[config.mk]
export PLATFORM = ihp-sg13g2
export DESIGN_NAME = vga_digit_overlay
export DESIGN_NICKNAME = d
export VERILOG_FILES = /design/src/rtl/overlay_pkg.sv /design/src/rtl/digit_font_rom.sv /design/src/rtl/vga_digit_overlay.sv
export SDC_FILE = /design/constraint.sdc
export NUM_CORES = 1
export LEC_CHECK = 0
export ABC_CLOCK_PERIOD_IN_PS = 2600
export BUFFER_PORTS_ARGS = -buffer_cell sg13g2_buf_4
export CAP_MARGIN = 20
export CORE_ASPECT_RATIO = 1.75
export CORE_MARGIN = 30
export CORE_UTILIZATION = 57
export CTS_CLUSTER_SIZE = 8
export DETAILED_ROUTE_END_ITERATION = 12
export GPL_TIMING_DRIVEN = 0
export PLACE_DENSITY_LB_ADDON = 0.08
export SLEW_MARGIN = 15
export SYNTH_ARGS = -nofsm -noshare
export SYNTH_HDL_FRONTEND = slang
export SYNTH_HIERARCHICAL = 1
export SYNTH_SLANG_ARGS = --single-unit
[constraint.sdc]
create_clock -name clk -period 2.6 [get_ports clk]
set_clock_uncertainty 0.05 [all_clocks]
set_input_delay 0.52 -clock clk [delete_from_list [all_inputs] [get_ports clk]]
set_output_delay 0.52 -clock clk [all_outputs]
set_load 0.03 [all_outputs]
[src/rtl/overlay_pkg.sv]
// -----------------------------------------------------------------------------
// overlay_pkg
//   Constants and types shared by the text/digit overlays: glyph geometry,
//   RGB444 colours, the blank font code, font ROM depth/address width,
//   the stage-1 pipeline record and the ROM address packing helper.
// -----------------------------------------------------------------------------
package overlay_pkg;

  // Unscaled glyph cell.
  localparam int GLYPH_W = 8;
  localparam int GLYPH_H = 16;

  // Font ROM: 16 codes x 16 rows, one byte per row.
  localparam int ROM_DEPTH = 256;
  localparam int ROM_AW    = $clog2(ROM_DEPTH);

  // Code that always reads back as an all-zero glyph.
  localparam logic [3:0] BLANK_CODE = 4'hF;
  localparam logic [3:0] MAX_DIGIT  = 4'd9;

  // RGB444 colours.
  localparam logic [11:0] RGB_BLACK = 12'h000;
  localparam logic [11:0] RGB_CYAN  = 12'h0FF;

  // Stage-1 record travelling alongside the synchronous ROM read.
  typedef struct packed {
    logic       hit;    // pixel inside some digit cell
    logic       blank;  // render this cell empty (bad digit or cursor off)
    logic [2:0] col;    // glyph column, 0 = leftmost
  } stage1_t;

  // ROM address layout: {code, row}.
  function automatic logic [ROM_AW-1:0] rom_addr(input logic [3:0] code,
                                                 input logic [3:0] row);
    return {code, row};
  endfunction

endpackage

[src/rtl/digit_font_rom.sv]
// -----------------------------------------------------------------------------
// digit_font_rom
//   Synchronous 8x16 font ROM for the decimal digits 0-9, one-cycle read.
//   Codes 10-15 read as all-zero rows. Bit 7 of a row is the leftmost pixel.
//   The data register clears asynchronously while reset is low.
//
// Ports
//   clk    in   pixel clock
//   reset  in   asynchronous active-low reset
//   addr   in   {code[3:0], row[3:0]}
//   data   out  glyph row, valid one clock after addr
// -----------------------------------------------------------------------------
module digit_font_rom
  import overlay_pkg::*;
(
  input  logic              clk,
  input  logic              reset,
  input  logic [ROM_AW-1:0] addr,
  output logic [7:0]        data
);

  // Each glyph is stored as 16 bytes, row 0 in the most significant byte.
  function automatic logic [7:0] glyph_row(input logic [3:0] code,
                                           input logic [3:0] row);
    logic [127:0] g;
    case (code)
      4'd0:    g = 128'h0000_7CC6_C6CE_DEF6_E6C6_C67C_0000_0000;
      4'd1:    g = 128'h0000_1838_7818_1818_1818_187E_0000_0000;
      4'd2:    g = 128'h0000_7CC6_060C_1830_60C0_C6FE_0000_0000;
      4'd3:    g = 128'h0000_7CC6_0606_3C06_0606_C67C_0000_0000;
      4'd4:    g = 128'h0000_0C1C_3C6C_CCFE_0C0C_0C1E_0000_0000;
      4'd5:    g = 128'h0000_FEC0_C0C0_FC06_0606_C67C_0000_0000;
      4'd6:    g = 128'h0000_3860_C0C0_FCC6_C6C6_C67C_0000_0000;
      4'd7:    g = 128'h0000_FEC6_0606_0C18_3030_3030_0000_0000;
      4'd8:    g = 128'h0000_7CC6_C6C6_7CC6_C6C6_C67C_0000_0000;
      4'd9:    g = 128'h0000_7CC6_C6C6_7E06_0606_0C78_0000_0000;
      default: g = '0;
    endcase
    return g[8*(15 - int'(row)) +: 8];
  endfunction

  always_ff @(posedge clk or negedge reset) begin
    if (!reset) begin
      data <= 8'h00;
    end else begin
      data <= glyph_row(addr[7:4], addr[3:0]);
    end
  end

endmodule

[src/rtl/vga_digit_overlay.sv]
// -----------------------------------------------------------------------------
// vga_digit_overlay
//   Renders NUM_FIELDS two-digit BCD fields (e.g. HH:MM:SS) as scaled 8x16
//   glyphs. Field k's tens digit starts at X0 + k*FIELD_PITCH, its units digit
//   follows immediately; all digits share the rows [Y0, Y0 + 16<<SCALE_LOG2).
//
//   Stream protocol: no handshake. One pixel coordinate is accepted on every
//   clock and its colour appears exactly two clocks later; video_on and
//   okmaquina travel down the pipe with the coordinate.
//
//   Compile-time option: define VGA_DIGIT_OVERLAY_BLINK_EN to build the
//   frame counter, blink phase and edit cursor. Without it cursor_sel and
//   frame_tick are ignored and every field is always visible.
//
// Ports
//   clk         in   pixel clock
//   reset       in   asynchronous active-low reset
//   okmaquina   in   overlay enable; low forces outputs to 0
//   video_on    in   active-video flag aligned with pix_x/pix_y
//   pix_x       in   [9:0] current column
//   pix_y       in   [9:0] current row
//   timer_in    in   [8*NUM_FIELDS-1:0] field k = [8k+7:8k], tens in high nibble
//   cursor_sel  in   0 = no cursor, k = field k-1 blinks
//   frame_tick  in   one-cycle pulse per frame
//   rgbtext     out  [11:0] RGB444 overlay colour
//   text_hit    out  pixel lies in any digit cell
// -----------------------------------------------------------------------------
module vga_digit_overlay
  import overlay_pkg::*;
#(
  parameter int          NUM_FIELDS  = 3,
  parameter int          X0          = 192,
  parameter int          Y0          = 320,
  parameter int          FIELD_PITCH = 128,
  parameter int          SCALE_LOG2  = 2,
  parameter logic [11:0] COLOR       = RGB_CYAN,
  parameter int          BLINK_LOG2  = 4
) (
  input  logic                              clk,
  input  logic                              reset,
  input  logic                              okmaquina,
  input  logic                              video_on,
  input  logic [9:0]                        pix_x,
  input  logic [9:0]                        pix_y,
  input  logic [8*NUM_FIELDS-1:0]           timer_in,
  input  logic [$clog2(NUM_FIELDS+1)-1:0]   cursor_sel,
  input  logic                              frame_tick,
  output logic [11:0]                       rgbtext,
  output logic                              text_hit
);

  localparam int SEL_W  = $clog2(NUM_FIELDS + 1);
  localparam int CELL_W = GLYPH_W << SCALE_LOG2;
  localparam int CELL_H = GLYPH_H << SCALE_LOG2;

  localparam logic [11:0] Y_LO    = 12'(Y0);
  localparam logic [11:0] Y_HI    = 12'(Y0 + CELL_H);
  localparam logic [11:0] FIELD_W = 12'(2 * CELL_W);

  function automatic logic [11:0] field_x(input int k);
    return 12'(X0 + k * FIELD_PITCH);
  endfunction

  // ---------------------------------------------------------------------------
  // Frame-start snapshot: rendering only ever reads the shadow copy, so the
  // digits cannot change partway down the screen.
  // ---------------------------------------------------------------------------
  logic [8*NUM_FIELDS-1:0] shadow;

  always_ff @(posedge clk or negedge reset) begin
    if (!reset) begin
      shadow <= '0;
    end else if (pix_x == 10'd0 && pix_y == 10'd0) begin
      shadow <= timer_in;
    end
  end

  // ---------------------------------------------------------------------------
  // Blink phase for the edit cursor.
  // ---------------------------------------------------------------------------
  logic blink_hide;

`ifdef VGA_DIGIT_OVERLAY_BLINK_EN
  logic [BLINK_LOG2-1:0] frame_cnt;
  logic                  blink_vis;

  // The phase flips when the counter rolls over, giving a half-period of
  // 2^BLINK_LOG2 frames. The phase starts visible out of reset.
  always_ff @(posedge clk or negedge reset) begin
    if (!reset) begin
      frame_cnt <= '0;
      blink_vis <= 1'b1;
    end else if (frame_tick) begin
      frame_cnt <= frame_cnt + BLINK_LOG2'(1);
      if (&frame_cnt) begin
        blink_vis <= ~blink_vis;
      end
    end
  end

  assign blink_hide = ~blink_vis;
`else
  assign blink_hide = 1'b0;

  logic unused_blink_inputs;
  assign unused_blink_inputs = ^{frame_tick, cursor_sel};
`endif

  // ---------------------------------------------------------------------------
  // Stage 1 (combinational part): cell decode. Fields are scanned from the
  // highest index down so that, where fields overlap, the lowest index is
  // the last to assign and therefore wins.
  // ---------------------------------------------------------------------------
  logic [11:0] px, py, dx, dy, dx_s, dy_s;
  logic [7:0]  fbyte;
  logic [3:0]  nibble;
  logic        hit_c, units_c, cursor_here, blank_c;
  logic [3:0]  code_c, row_c;
  logic [2:0]  col_c;
  logic        y_in;

  always_comb begin
    px          = {2'b00, pix_x};
    py          = {2'b00, pix_y};
    y_in        = (py >= Y_LO) && (py < Y_HI);
    dy          = py - Y_LO;
    hit_c       = 1'b0;
    dx          = '0;
    fbyte       = '0;
    cursor_here = 1'b0;

    for (int k = NUM_FIELDS - 1; k >= 0; k--) begin
      if (y_in && (px >= field_x(k)) && (px < field_x(k) + FIELD_W)) begin
        hit_c       = 1'b1;
        dx          = px - field_x(k);
        fbyte       = shadow[8*k +: 8];
        cursor_here = (cursor_sel == SEL_W'(k + 1));
      end
    end

    // Offsets in glyph units: bit 3 of the scaled x offset selects the
    // units digit, the low three bits are the glyph column.
    dx_s    = dx >> SCALE_LOG2;
    dy_s    = dy >> SCALE_LOG2;
    units_c = dx_s[3];
    col_c   = dx_s[2:0];
    row_c   = dy_s[3:0];
    nibble  = units_c ? fbyte[3:0] : fbyte[7:4];

    blank_c = !hit_c || (nibble > MAX_DIGIT) || (cursor_here && blink_hide);
    code_c  = blank_c ? BLANK_CODE : nibble;
  end

  // Only the low nibble of each scaled offset is meaningful inside a cell.
  logic unused_offset_bits;
  assign unused_offset_bits = ^{dx_s[11:4], dy_s[11:4]};

  // ---------------------------------------------------------------------------
  // Stage 1 registers. The ROM registers its address on the same edge, so
  // code and row live inside the ROM's read register rather than here.
  // ---------------------------------------------------------------------------
  stage1_t    s1;
  logic       s1_en;
  logic [7:0] rom_data;

  always_ff @(posedge clk or negedge reset) begin
    if (!reset) begin
      s1    <= '0;
      s1_en <= 1'b0;
    end else begin
      s1.hit   <= hit_c;
      s1.blank <= blank_c;
      s1.col   <= col_c;
      s1_en    <= video_on & okmaquina;
    end
  end

  digit_font_rom u_font_rom (
    .clk   (clk),
    .reset (reset),
    .addr  (rom_addr(code_c, row_c)),
    .data  (rom_data)
  );

  // ---------------------------------------------------------------------------
  // Stage 2: pick the glyph bit and register the outputs.
  // ---------------------------------------------------------------------------
  logic pix_on;
  assign pix_on = s1_en && s1.hit && !s1.blank && rom_data[3'd7 - s1.col];

  always_ff @(posedge clk or negedge reset) begin
    if (!reset) begin
      rgbtext  <= RGB_BLACK;
      text_hit <= 1'b0;
    end else begin
      rgbtext  <= pix_on ? COLOR : RGB_BLACK;
      text_hit <= s1_en & s1.hit;
    end
  end

endmodule

==> results of run 1 <==
[placed cells by master (no fill, tap or decap), types with 6 or more instances in the layout]
master,synthesis,routed
or2_1,7,7
nand2b_1,13,12
nand4_1,6,6
a221oi_1,10,10
buf_8,10,11
buf_2,4,6
nor2b_1,9,9
a22oi_1,8,8
nand3_1,11,11
a21oi_1,29,29
inv_1,8,9
mux2_1,28,28
nor2_1,22,21
buf_1,15,44
nor3_1,12,11
o21ai_1,35,35
nand2_1,29,29
dfrbpq_1,39,39
buf_4,9,80
and2_1,15,15
[where the power goes]
part           switching [mW]  total (mW)  internal, mW
clock                   0.125       0.253         0.128
sequential           0.000869       0.813         0.812
combinational          0.0783       0.158        0.0795
total                   0.205        1.22          1.02
[worst register-to-register path, delay by kind of cell, from the launching register on]
kind            cells  stage delay [ns]
compound gates      5             0.72
simple gates        2             0.33
buf+inv             7             0.69
flops               1             0.18
[cell type report]
| class | count | area, µm² |
|---|---|---|
| multi-input combinational | 270 | 2954 |
| fill | 452 | 2584 |
| sequential | 39 | 1911 |
| timing repair buffer | 97 | 1261 |
| buffer | 40 | 629.6 |
| clock buffer | 9 | 130.6 |
| inverter | 9 | 50.80 |
| tie | 5 | 36.29 |
| clock inverter | 1 | 5.443 |
[cell usage after synthesis (all sizes together)]
library cell	count	share of area
a21oi	29	0.047
nor3	13	0.023
nand4	6	0.012
mux2	32	0.11
nand3	11	0.018
mux4	2	0.014
xnor2	3	0.0078
o21ai	35	0.057
or2	7	0.011
a22oi	8	0.016
xor2	2	0.0052
nor2b	11	0.019
or3	1	0.0023
and2	15	0.024
nand2	29	0.038
a221oi	10	0.026
tielo	2	0.0026
nand2b	14	0.024
nand3b	2	0.0046
and4	2	0.0055
buf	41	0.12
inv	9	0.0091
a21o	6	0.014
nor2	24	0.033
dfrbpq	39	0.34
nor4	8	0.022
[routing by layer]
layer   wire [µm]  up-vias  global-route usage
Metal5         68        -                   0
Metal4       2714       25             0.03533
Metal3       5411      274             0.09560
Metal2       7639     1465              0.2195
Metal1          -     1517                   -
[flip-flops by register name, indices dropped and copies added, names as in the netlist]
name and cells:
rgbtext 1, s1 5, u_font_rom/data 7, text_hit 1, s1_en 1, shadow 24
[metrics by stage]
step,instance area (µm²),power [mW],util,hold WS [ns],setup TNS (ns)
2_1_floorplan,5581,0.8914,-,0.1720,0
3_3_place_gp,6379,0.9575,0.6672,0.1769,0
3_5_place_dp,6604,0.9675,0.6907,0.1866,-5.122
4_1_cts,6844,1.223,0.7158,0.1991,0
5_1_grt,6978,1.259,0.7298,0.2149,0
6_report,6978,1.224,0.7298,0.1943,0
[worst paths after layout]
kind,from,endpoint,slack [ns],cells past startpoint
worst max-delay path,pix_x[7],u_font_rom/data[6],0.14,18
worst min-delay path,s1[3],rgbtext[6],0.19,1
worst max register to register,shadow[11],u_font_rom/data[6],0.49,14
worst min register to register,s1[3],rgbtext[6],0.19,1
max in group asynchronous,reset,shadow[10],1.36,4
min in group asynchronous,reset,shadow[5],0.75,3
[cells by family (layout without fill, tap and decap cells)]
| family | count (synthesis) | in the layout | synth area share |
|---|---|---|---|
| compound gates | 88 | 88 | 0.1599 |
| xor+xnor | 5 | 5 | 0.01306 |
| buf+inv | 50 | 156 | 0.1257 |
| flops | 39 | 39 | 0.3437 |
| mux | 34 | 34 | 0.1195 |
| other cells | 2 | 5 | 0.002611 |
| simple gates | 143 | 143 | 0.2357 |
[what timing repair did]
| action | in CTS | in global routing |
|---|---|---|
| setup endpoints to repair | 7 | 5 |
| resized for setup | 17 | 17 |
| endpoints found under the hold margin | 0 | 0 |
| setup buffers | 5 | 6 |
| hold buffers | 0 | 0 |
| pin swaps | 5 | 10 |
==> results by group, run 1 <==
Setup path
  • Slowest-stage cell, CP: nand4_1
  • Kind of critical path: in2reg
  • Crit path top cell by count: buf_4
  • CP required: 2.63 ns
  • Top delay family on crit path: buffers and inverters
  • Crit-path cells: buf_4 -> buf_8 -> buf_8 -> buf_8 -> buf_8 -> nor2_2 -> o21ai_1 -> a221oi_1 -> inv_1 -> buf_8 -> buf_4 -> buf_4 -> buf_4 -> buf_4 -> buf_4 -> o21ai_1 -> nand4_1 -> a221oi_1
  • CP bufs+invs: 12
  • Startpoint types: input port
  • Critical Path Max Stage Delay: 0.23 ns
  • WP data arrival: 2.49 ns
  • Setup crit end kind: flop
  • Crit Path Max Fanout: 8

Hold path
  • Hold Path Class: reg2reg

Synthesis
  • Synth cell types: 38
  • Synthesis warning total: 4
  • FF+latch count, synth: 39
  • Cells after Synth: 361
  • Syn Area/Cell: 15.40 µm²
  • Register area share after synthesis: 0.3437
  • Netlist area before placement: 0.005559 mm²

Floorplan
  • Die area: 0.02567 mm²
  • Core area: 0.009562 mm²
  • Num ports: 64
  • Row cnt: 34
  • Die Y-Extent: 190.6 µm
  • Die extent in x: 134.7 µm
  • Tap cell count: 0
  • Initial Util: 0.5814

Final layout
  • Area delta synth->final: 25.52%
  • Fin cells: 470
  • Ratio of cells with drive above 1 in the final layout: 0.2574
  • Diodes inserted: 0
  • Net count reported at finish: 522

Global routing
  • Vias in the first global route: 3,139
  • Total Routing Usage GR: 0.08326
  • Initial antenna violation count: 0
  • Aggregate global routing overflow: 0
  • First-pass GRT wire length: 22,920 µm
  • Largest net degree at the start of global routing: 9

Run status
  • Outcome: complete, no violations

Drt
  • Initial DRC count: 269
  • Routed vias: 3,281
  • DRC errors left: 0
  • Routed Antenna Nets: 0
  • Vias per cell: 6.981
  • Pre-antenna DRT Iters: 5
  • WL/cell: 33.69 µm
  • Final wirelength: 15,830 µm

Timing
  • Headroom to the max-slew limit: 0.8967
  • Minimum clock period: 2.462 ns
  • Measured slew at the worst slew-check pin: 0.2590 ns
  • Fin. Hold Viols: 0
  • Final setup violation count: 0
  • Slew Viols, Final: 0
  • Tcrit/Tclk final: 0.9468
  • Max-fanout violation count: 0
  • RSZ-0062 raised after global routing: no
  • Final setup margin: 0.1384 ns
  • FMAX: 406.2 MHz

CTS
  • # clock sinks: 39
  • TritonCTS clock tree: built
  • Clock Pin Slew Worst Setup and Hold Paths: 0.04 ns
  • Clock root cell: buf_4
  • CTS Buf Count: 9
  • Clock tree buffer depth: 2
  • Worst-Skew Late Latency: 0.22 ns
  • H-tree depth: 3

Placement
  • Input/output buffers: 55
  • Dpl cells: 450
  • Place WS: -1.028 ns
  • DP HPWL: 13,150 µm
  • Placer Congestion: 0.6026

Run
  • Max-cap viol count: 0

Pwr
  • P_leak: 213.2 nW
  • Peak supply drop: 0.001751 V
  • Cell area power density: 175.4 mW/mm²
No activity file was read; power rests on OpenSTA's default activity.
==> run 2: changes to the inputs <==
--- a/config.mk
+++ b/config.mk
@@ -8,13 +8,14 @@
 export ABC_CLOCK_PERIOD_IN_PS = 2600
 export BUFFER_PORTS_ARGS = -buffer_cell sg13g2_buf_4
 export CAP_MARGIN = 20
-export CORE_ASPECT_RATIO = 1.75
+export CORE_ASPECT_RATIO = 1.4
 export CORE_MARGIN = 30
 export CORE_UTILIZATION = 57
 export CTS_CLUSTER_SIZE = 8
 export DETAILED_ROUTE_END_ITERATION = 12
 export GPL_TIMING_DRIVEN = 0
 export PLACE_DENSITY_LB_ADDON = 0.08
+export RECOVER_POWER = 25
 export SLEW_MARGIN = 15
 export SYNTH_ARGS = -nofsm -noshare
 export SYNTH_HDL_FRONTEND = slang
==> run 2 against run 1 <==
  * Non-clock buffer count shrank 1
  * Routed wire length fell by 7.7%
  * Critical path depth rose by 1
==> results by group, run 2 (synthesized netlist as in run 1, its figures left out) <==
Final layout
  • Net count reported at finish: 521 (-0.19%)
  • Most frequent cells in the layout: buf_4, buf_1, dfrbpq_1
  • Diodes inserted: 0 (unchanged)
  • Fin cells: 469 (-0.21%)
  • Max FFs per register: 24 (unchanged)
  • Biggest regs: shadow (24), u_font_rom/data (7), s1 (5)
  • Utilization after layout: 0.7279 (-0.001853)
  • Register with the most flip-flops: shadow
  • Most common cell after layout, fill and taps aside: buf_4
  • # fillers: 442 (-2.2%)
  • Post-layout instance area: 0.006855 mm² (-1.8%)
  • Area delta synth->final: 23.30%
  • Ratio of cells with drive above 1 in the final layout: 0.2409 (-0.01651)

Run status
  • Outcome: complete, no violations

Drt
  • Metal3 WL: 5438 µm (+0.50%)
  • Pre-antenna DRT Iters: 5 (unchanged)
  • Initial DRC count: 332 (+23%)
  • DRC errors left: 0 (unchanged)
  • Routed vias: 3,187 (-2.9%)
  • WL/cell: 31.17 µm (-7.5%)
  • Vias per cell: 6.795 (-2.7%)
  • Final wirelength: 14,620 µm (-7.7%)
  • Top Metal Used: Metal5
  • Routed Antenna Nets: 0 (unchanged)
  • Routed Metal4 length: 2046 µm (-25%)
  • Metal2 WL: 7132 µm (-6.6%)

Pwr
  • Total Power: 1.222 mW (-0.16%)
  • Peak supply drop: 0.001544 V (-12%)
  • Cell area power density: 178.2 mW/mm² (+1.6%)
  • P_leak: 211.2 nW (-0.93%)

Floorplan
  • Row cnt: 30 (-12%)
  • Core area: 0.009417 mm² (-1.5%)
  • Tap cell count: 0 (unchanged)
  • Die extent in x: 143.5 µm (+6.5%)
  • Initial Util: 0.5904 (+0.008962)
  • Die area: 0.02537 mm² (-1.2%)
  • Num ports: 64 (unchanged)
  • Die Y-Extent: 176.9 µm (-7.2%)

Run
  • Max-cap viol count: 0 (unchanged)

Timing
  • Fin. Hold Viols: 0 (unchanged)
  • Slew Viols, Final: 0 (unchanged)
  • Total negative setup slack: 0 ns (unchanged)
  • Hold slack: 0.1913 ns (-0.002962 ns)
  • Headroom to the max-slew limit: 0.8951 (-0.001564)
  • FMAX: 394.1 MHz (-3.0%)
  • Minimum clock period: 2.538 ns (+0.07595 ns)
  • Final setup violation count: 0 (unchanged)
  • Max-fanout violation count: 0 (unchanged)
  • Final setup margin: 0.06240 ns (-0.07595 ns)
  • Measured slew at the worst slew-check pin: 0.2629 ns (+0.003924 ns)
  • Tcrit/Tclk final: 0.9760 (+0.02921)

Setup path
  • Reg-to-reg endpoint: u_font_rom/data[7]
  • R2R Path Start: shadow[11]
  • Kind of critical path: in2reg
  • CP required: 2.64 ns (about the same)
  • WP data arrival: 2.58 ns (+0.09 ns)
  • Crit Path Max Fanout: 8 (unchanged)
  • R2R setup slack: 0.46 ns (-0.03 ns)
  • Startpoint types: input port
  • Setup crit end kind: flop
  • Worst r2r path cells: 15 (+1)

Global routing
  • First-pass GRT wire length: 21,560 µm (-5.9%)
  • Total Routing Usage GR: 0.07818 (-0.005074)
  • Largest net degree at the start of global routing: 9 (unchanged)
  • Vias in the first global route: 3,102 (-1.2%)
  • Aggregate global routing overflow: 0 (unchanged)
  • Initial antenna violation count: 0 (unchanged)

Placement
  • Dpl cells: 450 (unchanged)
  • Placer Congestion: 0.6066 (+0.66%)
  • Input/output buffers: 55 (unchanged)
  • Placed cell areas: 0.006604 mm² (unchanged)
  • Place WS: -0.9557 ns (+0.07248 ns)
  • DP HPWL: 12,080 µm (-8.1%)

CTS
  • Hold_buf cts: 0 (unchanged)
  • Clock tree buffer depth: 2 (unchanged)
  • Clock Pin Slew Worst Setup and Hold Paths: 0.04 ns (about the same)
  • # clock sinks: 39 (unchanged)
  • H-tree depth: 3 (unchanged)
  • Worst-Skew Late Latency: 0.22 ns (about the same)
  • CTS Buf Count: 9 (unchanged)
  • Clock root cell: buf_4
  • TritonCTS clock tree: built

Hold path
  • Hold path startpoint: s1[3]
  • Hold Path Class: reg2reg
  • Hold endpoint: rgbtext[6]
  • Worst Hold Path Cells: 1 (unchanged)
-- run 2: changes by cell type in the layout (fill, tap and decap cells not counted), sizes merged --
cell / delta
buf: -3
dlygate4sd2: +2
-- run 2: worst max path at each step --
stage	endpoint	slack [ns]	from
after floorplan	u_font_rom/data[1]	0.51	pix_x[7]
after global placement	u_font_rom/data[5]	0.19	pix_x[7]
after detailed placement	u_font_rom/data[6]	-0.96	pix_x[7]
after CTS	u_font_rom/data[6]	0.02	pix_x[7]
after global routing	u_font_rom/data[6]	-0.02	pix_x[7]
final	u_font_rom/data[7]	0.06	pix_x[7]
-- run 2: layout make-up --
| class | instances | area, µm² | area share |
|---|---|---|---|
| multi-input cells | 270 | 2936 | 0.4283 |
| flip-flops and latches | 39 | 1911 | 0.2787 |
| repair buffers | 96 | 1183 | 0.1726 |
| plain buffers | 40 | 602.4 | 0.08788 |
| clock buffers | 9 | 130.6 | 0.01906 |
| inverters | 9 | 50.80 | 0.007411 |
| tie cells | 5 | 36.29 | 0.005294 |
| clock inverters | 1 | 5.443 | 0.0007941 |
-- run 2: worst max-delay path, cell delays in order --
cell and delay, ns:
buf_4 0.07, buf_8 0.08, buf_8 0.08, buf_8 0.07
buf_4 0.09, nor2_1 0.08, o21ai_1 0.10, a221oi_1 0.23
buf_1 0.13, buf_1 0.08, o21ai_1 0.12, buf_16 0.11
buf_8 0.07, buf_4 0.10, nor2_1 0.21, a21oi_1 0.08
a21oi_1 0.10, a21oi_1 0.13, o21ai_1 0.11
-- run 2: repair_timing --
action                                  4_1_cts  5_1_grt
gates resized for setup                      13        9
pin swaps                                     5       10
endpoints found under the setup margin        7        6
cloned                                        0        0
setup buffers                                 4        6
-- run 2: metal layers --
| metal | track usage | vias up |
|---|---|---|
| Metal4 | 0.01866 | 4 |
| Metal2 | 0.2091 | 1446 |
| Metal3 | 0.09862 | 228 |
| Metal1 | - | 1509 |
| Metal5 | 0 | - |
-- run 2: power by group --
group / internal (mW) / switching, mW
Combinational: 0.0764 / 0.0736
Clock: 0.128 / 0.131
Sequential: 0.811 / 0.00102
==> run 3: changes to the inputs <==
--- a/config.mk
+++ b/config.mk
@@ -8,7 +8,7 @@
 export ABC_CLOCK_PERIOD_IN_PS = 2600
 export BUFFER_PORTS_ARGS = -buffer_cell sg13g2_buf_4
 export CAP_MARGIN = 20
-export CORE_ASPECT_RATIO = 1.4
+export CORE_ASPECT_RATIO = 1.75
 export CORE_MARGIN = 30
 export CORE_UTILIZATION = 57
 export CTS_CLUSTER_SIZE = 8
==> run 3 against run 2 <==
  * Core utilization rose by 0.19 points
  * Combinational power rose by 5%
  * Largest cell class unchanged
  * Non-clock buffer count rose by 1
  * Setup slack improved by 0.066 ns
  * Hold slack improved by 0.0030 ns
==> results by group, run 3 (synthesized netlist as in run 1, its figures left out) <==
Setup path
  • CP Depth: 18 (-1)
  • Top delay family on crit path: buffers and inverters
  • Slowest-stage cell, CP: nand4_1
  • Crit-path cells: buf_4 -> buf_8 -> buf_8 -> buf_8 -> buf_8 -> nor2_2 -> o21ai_1 -> a221oi_1 -> inv_1 -> buf_8 -> buf_4 -> buf_4 -> buf_4 -> buf_4 -> buf_4 -> o21ai_1 -> nand4_1 -> a221oi_1
  • CP required: 2.63 ns (about the same)
  • Crit Path Max Fanout: 8 (unchanged)
  • Kind of critical path: in2reg
  • Worst r2r path cells: 14 (-1)
  • Crit path top cell by count: buf_4
  • Setup crit end kind: flop
  • Critical Path Max Stage Delay: 0.24 ns (about the same)
  • CP bufs+invs: 12 (+2)
  • Startpoint types: input port
  • WP data arrival: 2.50 ns (-0.08 ns)

Timing
  • Final setup violation count: 0 (unchanged)
  • Fin. Hold Viols: 0 (unchanged)
  • Tcrit/Tclk final: 0.9505 (-0.02547)
  • FMAX: 404.6 MHz (+2.7%)
  • Slew Viols, Final: 0 (unchanged)
  • Minimum clock period: 2.471 ns (-0.06623 ns)
  • Headroom to the max-slew limit: 0.8950 (about the same)
  • Max-fanout violation count: 0 (unchanged)
  • Measured slew at the worst slew-check pin: 0.2633 ns (+0.0003185 ns)
  • RSZ-0062 raised after global routing: no

Final layout
  • Diodes inserted: 0 (unchanged)
  • Biggest regs: shadow (24), u_font_rom/data (7), s1 (5)
  • Net count reported at finish: 522 (+0.19%)
  • Register area: 0.001911 mm² (unchanged)
  • Max FFs per register: 24 (unchanged)
  • Area delta synth->final: 25.52%
  • Most common cell after layout, fill and taps aside: buf_4
  • Most frequent cells in the layout: buf_4, buf_1, dfrbpq_1
  • # fillers: 452 (+2.3%)
  • Register with the most flip-flops: shadow
  • Ratio of cells with drive above 1 in the final layout: 0.2532 (+0.01225)
  • Footprint of the multi-input gates: 0.002954 mm² (+0.62%)
  • Fin cells: 470 (+0.21%)

Run status
  • Outcome: complete, no violations

Global routing
  • Largest net degree at the start of global routing: 9 (unchanged)
  • Metal3 GRT Util: 0.09560 (-0.003019)
  • Metal4 usage: 0.03533 (+0.01667)
  • Initial antenna violation count: 0 (unchanged)
  • Aggregate global routing overflow: 0 (unchanged)
  • Metal2 Use GR: 0.2195 (+0.01038)
  • First-pass GRT wire length: 22,920 µm (+6.3%)
  • Vias in the first global route: 3,139 (+1.2%)
  • Total Routing Usage GR: 0.08326 (+0.005074)
  • Busiest grt layer: Metal2

Pwr
  • Power share of the clock group: 0.207 (-0.005)
  • Sequential Power Share: 0.664 (about the same)
  • Sw Share: 0.1670 (-0.001438)
  • Switching power: 0.2043 mW (-0.74%)
  • Cell area power density: 175.3 mW/mm² (-1.7%)
  • P_int: 1.019 mW (+0.29%)
  • Peak supply drop: 0.001748 V (+13%)
  • Total Power: 1.223 mW (+0.11%)
  • P_leak: 212.9 nW (+0.80%)
  • Combinational share of power: 0.129 (+0.006)

Placement
  • DP HPWL: 13,150 µm (+8.8%)
  • Dpl cells: 450 (unchanged)
  • Input/output buffers: 55 (unchanged)
  • Placer Congestion: 0.6026 (-0.66%)

CTS
  • # clock sinks: 39 (unchanged)
  • H-tree depth: 3 (unchanged)
  • Worst-Skew Late Latency: 0.22 ns (about the same)
  • Clock root cell: buf_4
  • Clock Pin Slew Worst Setup and Hold Paths: 0.04 ns (about the same)
  • Clock tree buffer depth: 2 (unchanged)
  • TritonCTS clock tree: built
  • CTS Buf Count: 9 (unchanged)
  • Hold_buf cts: 0 (unchanged)

Floorplan
  • Die Y-Extent: 190.6 µm (+7.8%)
  • Num ports: 64 (unchanged)
  • Die extent in x: 134.7 µm (-6.1%)
  • Initial Util: 0.5814 (-0.008962)
  • Tap cell count: 0 (unchanged)
  • Die area: 0.02567 mm² (+1.2%)
  • Row cnt: 34 (+13%)
  • Core area: 0.009562 mm² (+1.5%)

Hold path
  • Hold Path Class: reg2reg
  • Worst Hold Path Cells: 1 (unchanged)

Drt
  • WL/cell: 33.59 µm (+7.7%)
  • Vias per cell: 6.953 (+2.3%)
  • Initial DRC count: 260 (-22%)
  • Pre-antenna DRT Iters: 5 (unchanged)
  • DRC errors left: 0 (unchanged)
  • Routed vias: 3,268 (+2.5%)
  • Routed Antenna Nets: 0 (unchanged)
  • Final wirelength: 15,790 µm (+8.0%)

Run
  • Max-cap viol count: 0 (unchanged)
run 3: cell types whose count changed in the layout (fill, tap and decap cells not counted), sizes merged:
cell,change
buf,+1
run 3: layer usage:
layer   part of all wire  routed length [µm]
Metal2              0.48                7606
Metal4              0.17                2716
Metal3              0.34                5407
Metal5            0.0036                  57
run 3: stage by stage:
step | util | area (µm²) | hold slack (ns) | setup slack (ns) | setup TNS [ns]
5_1_grt | 0.7298 | 6978 | 0.2149 | 0.0008347 | 0
2_1_floorplan | - | 5581 | 0.1720 | 0.5080 | 0
6_report | 0.7298 | 6978 | 0.1943 | 0.1286 | 0
3_3_place_gp | 0.6672 | 6379 | 0.1769 | 0.1201 | 0
4_1_cts | 0.7158 | 6844 | 0.1991 | 0.009384 | 0
3_5_place_dp | 0.6907 | 6604 | 0.1866 | -1.028 | -5.122
run 3: cell type report:
cell class | instances | share of cell area
Multi-Input combinational cell | 270 | 0.4233
Tie cell | 5 | 0.005200
Buffer | 40 | 0.09022
Inverter | 9 | 0.007280
Clock inverter | 1 | 0.0007800
Clock buffer | 9 | 0.01872
Timing Repair Buffer | 97 | 0.1807
Sequential cell | 39 | 0.2738
run 3: repair_timing:
action	CTS	global route
setup buffers	5	6
pin swaps	5	10
endpoints found under the setup margin	7	5
endpoints found under the hold margin	0	0
resized for setup	17	17
run 3: path summary, 6_finish.rpt:
check	end	start	slack, ns
worst max-delay path	u_font_rom/data[6]	pix_x[7]	0.13
worst min-delay path	rgbtext[6]	s1[3]	0.19
worst max register to register	u_font_rom/data[6]	shadow[11]	0.48
worst min register to register	rgbtext[6]	s1[3]	0.19
max in group asynchronous	shadow[10]	reset	1.25
min in group asynchronous	shadow[5]	reset	0.85
run 3: power by group through the flow:
stage | sequential [mW] | clock (mW) | combinational, mW
after floorplan | 0.822 | 0 | 0.0690
after global placement | 0.822 | 0 | 0.135
after detailed placement | 0.822 | 0 | 0.145
after CTS | 0.812 | 0.261 | 0.150
after global routing | 0.812 | 0.280 | 0.167
final | 0.813 | 0.253 | 0.157
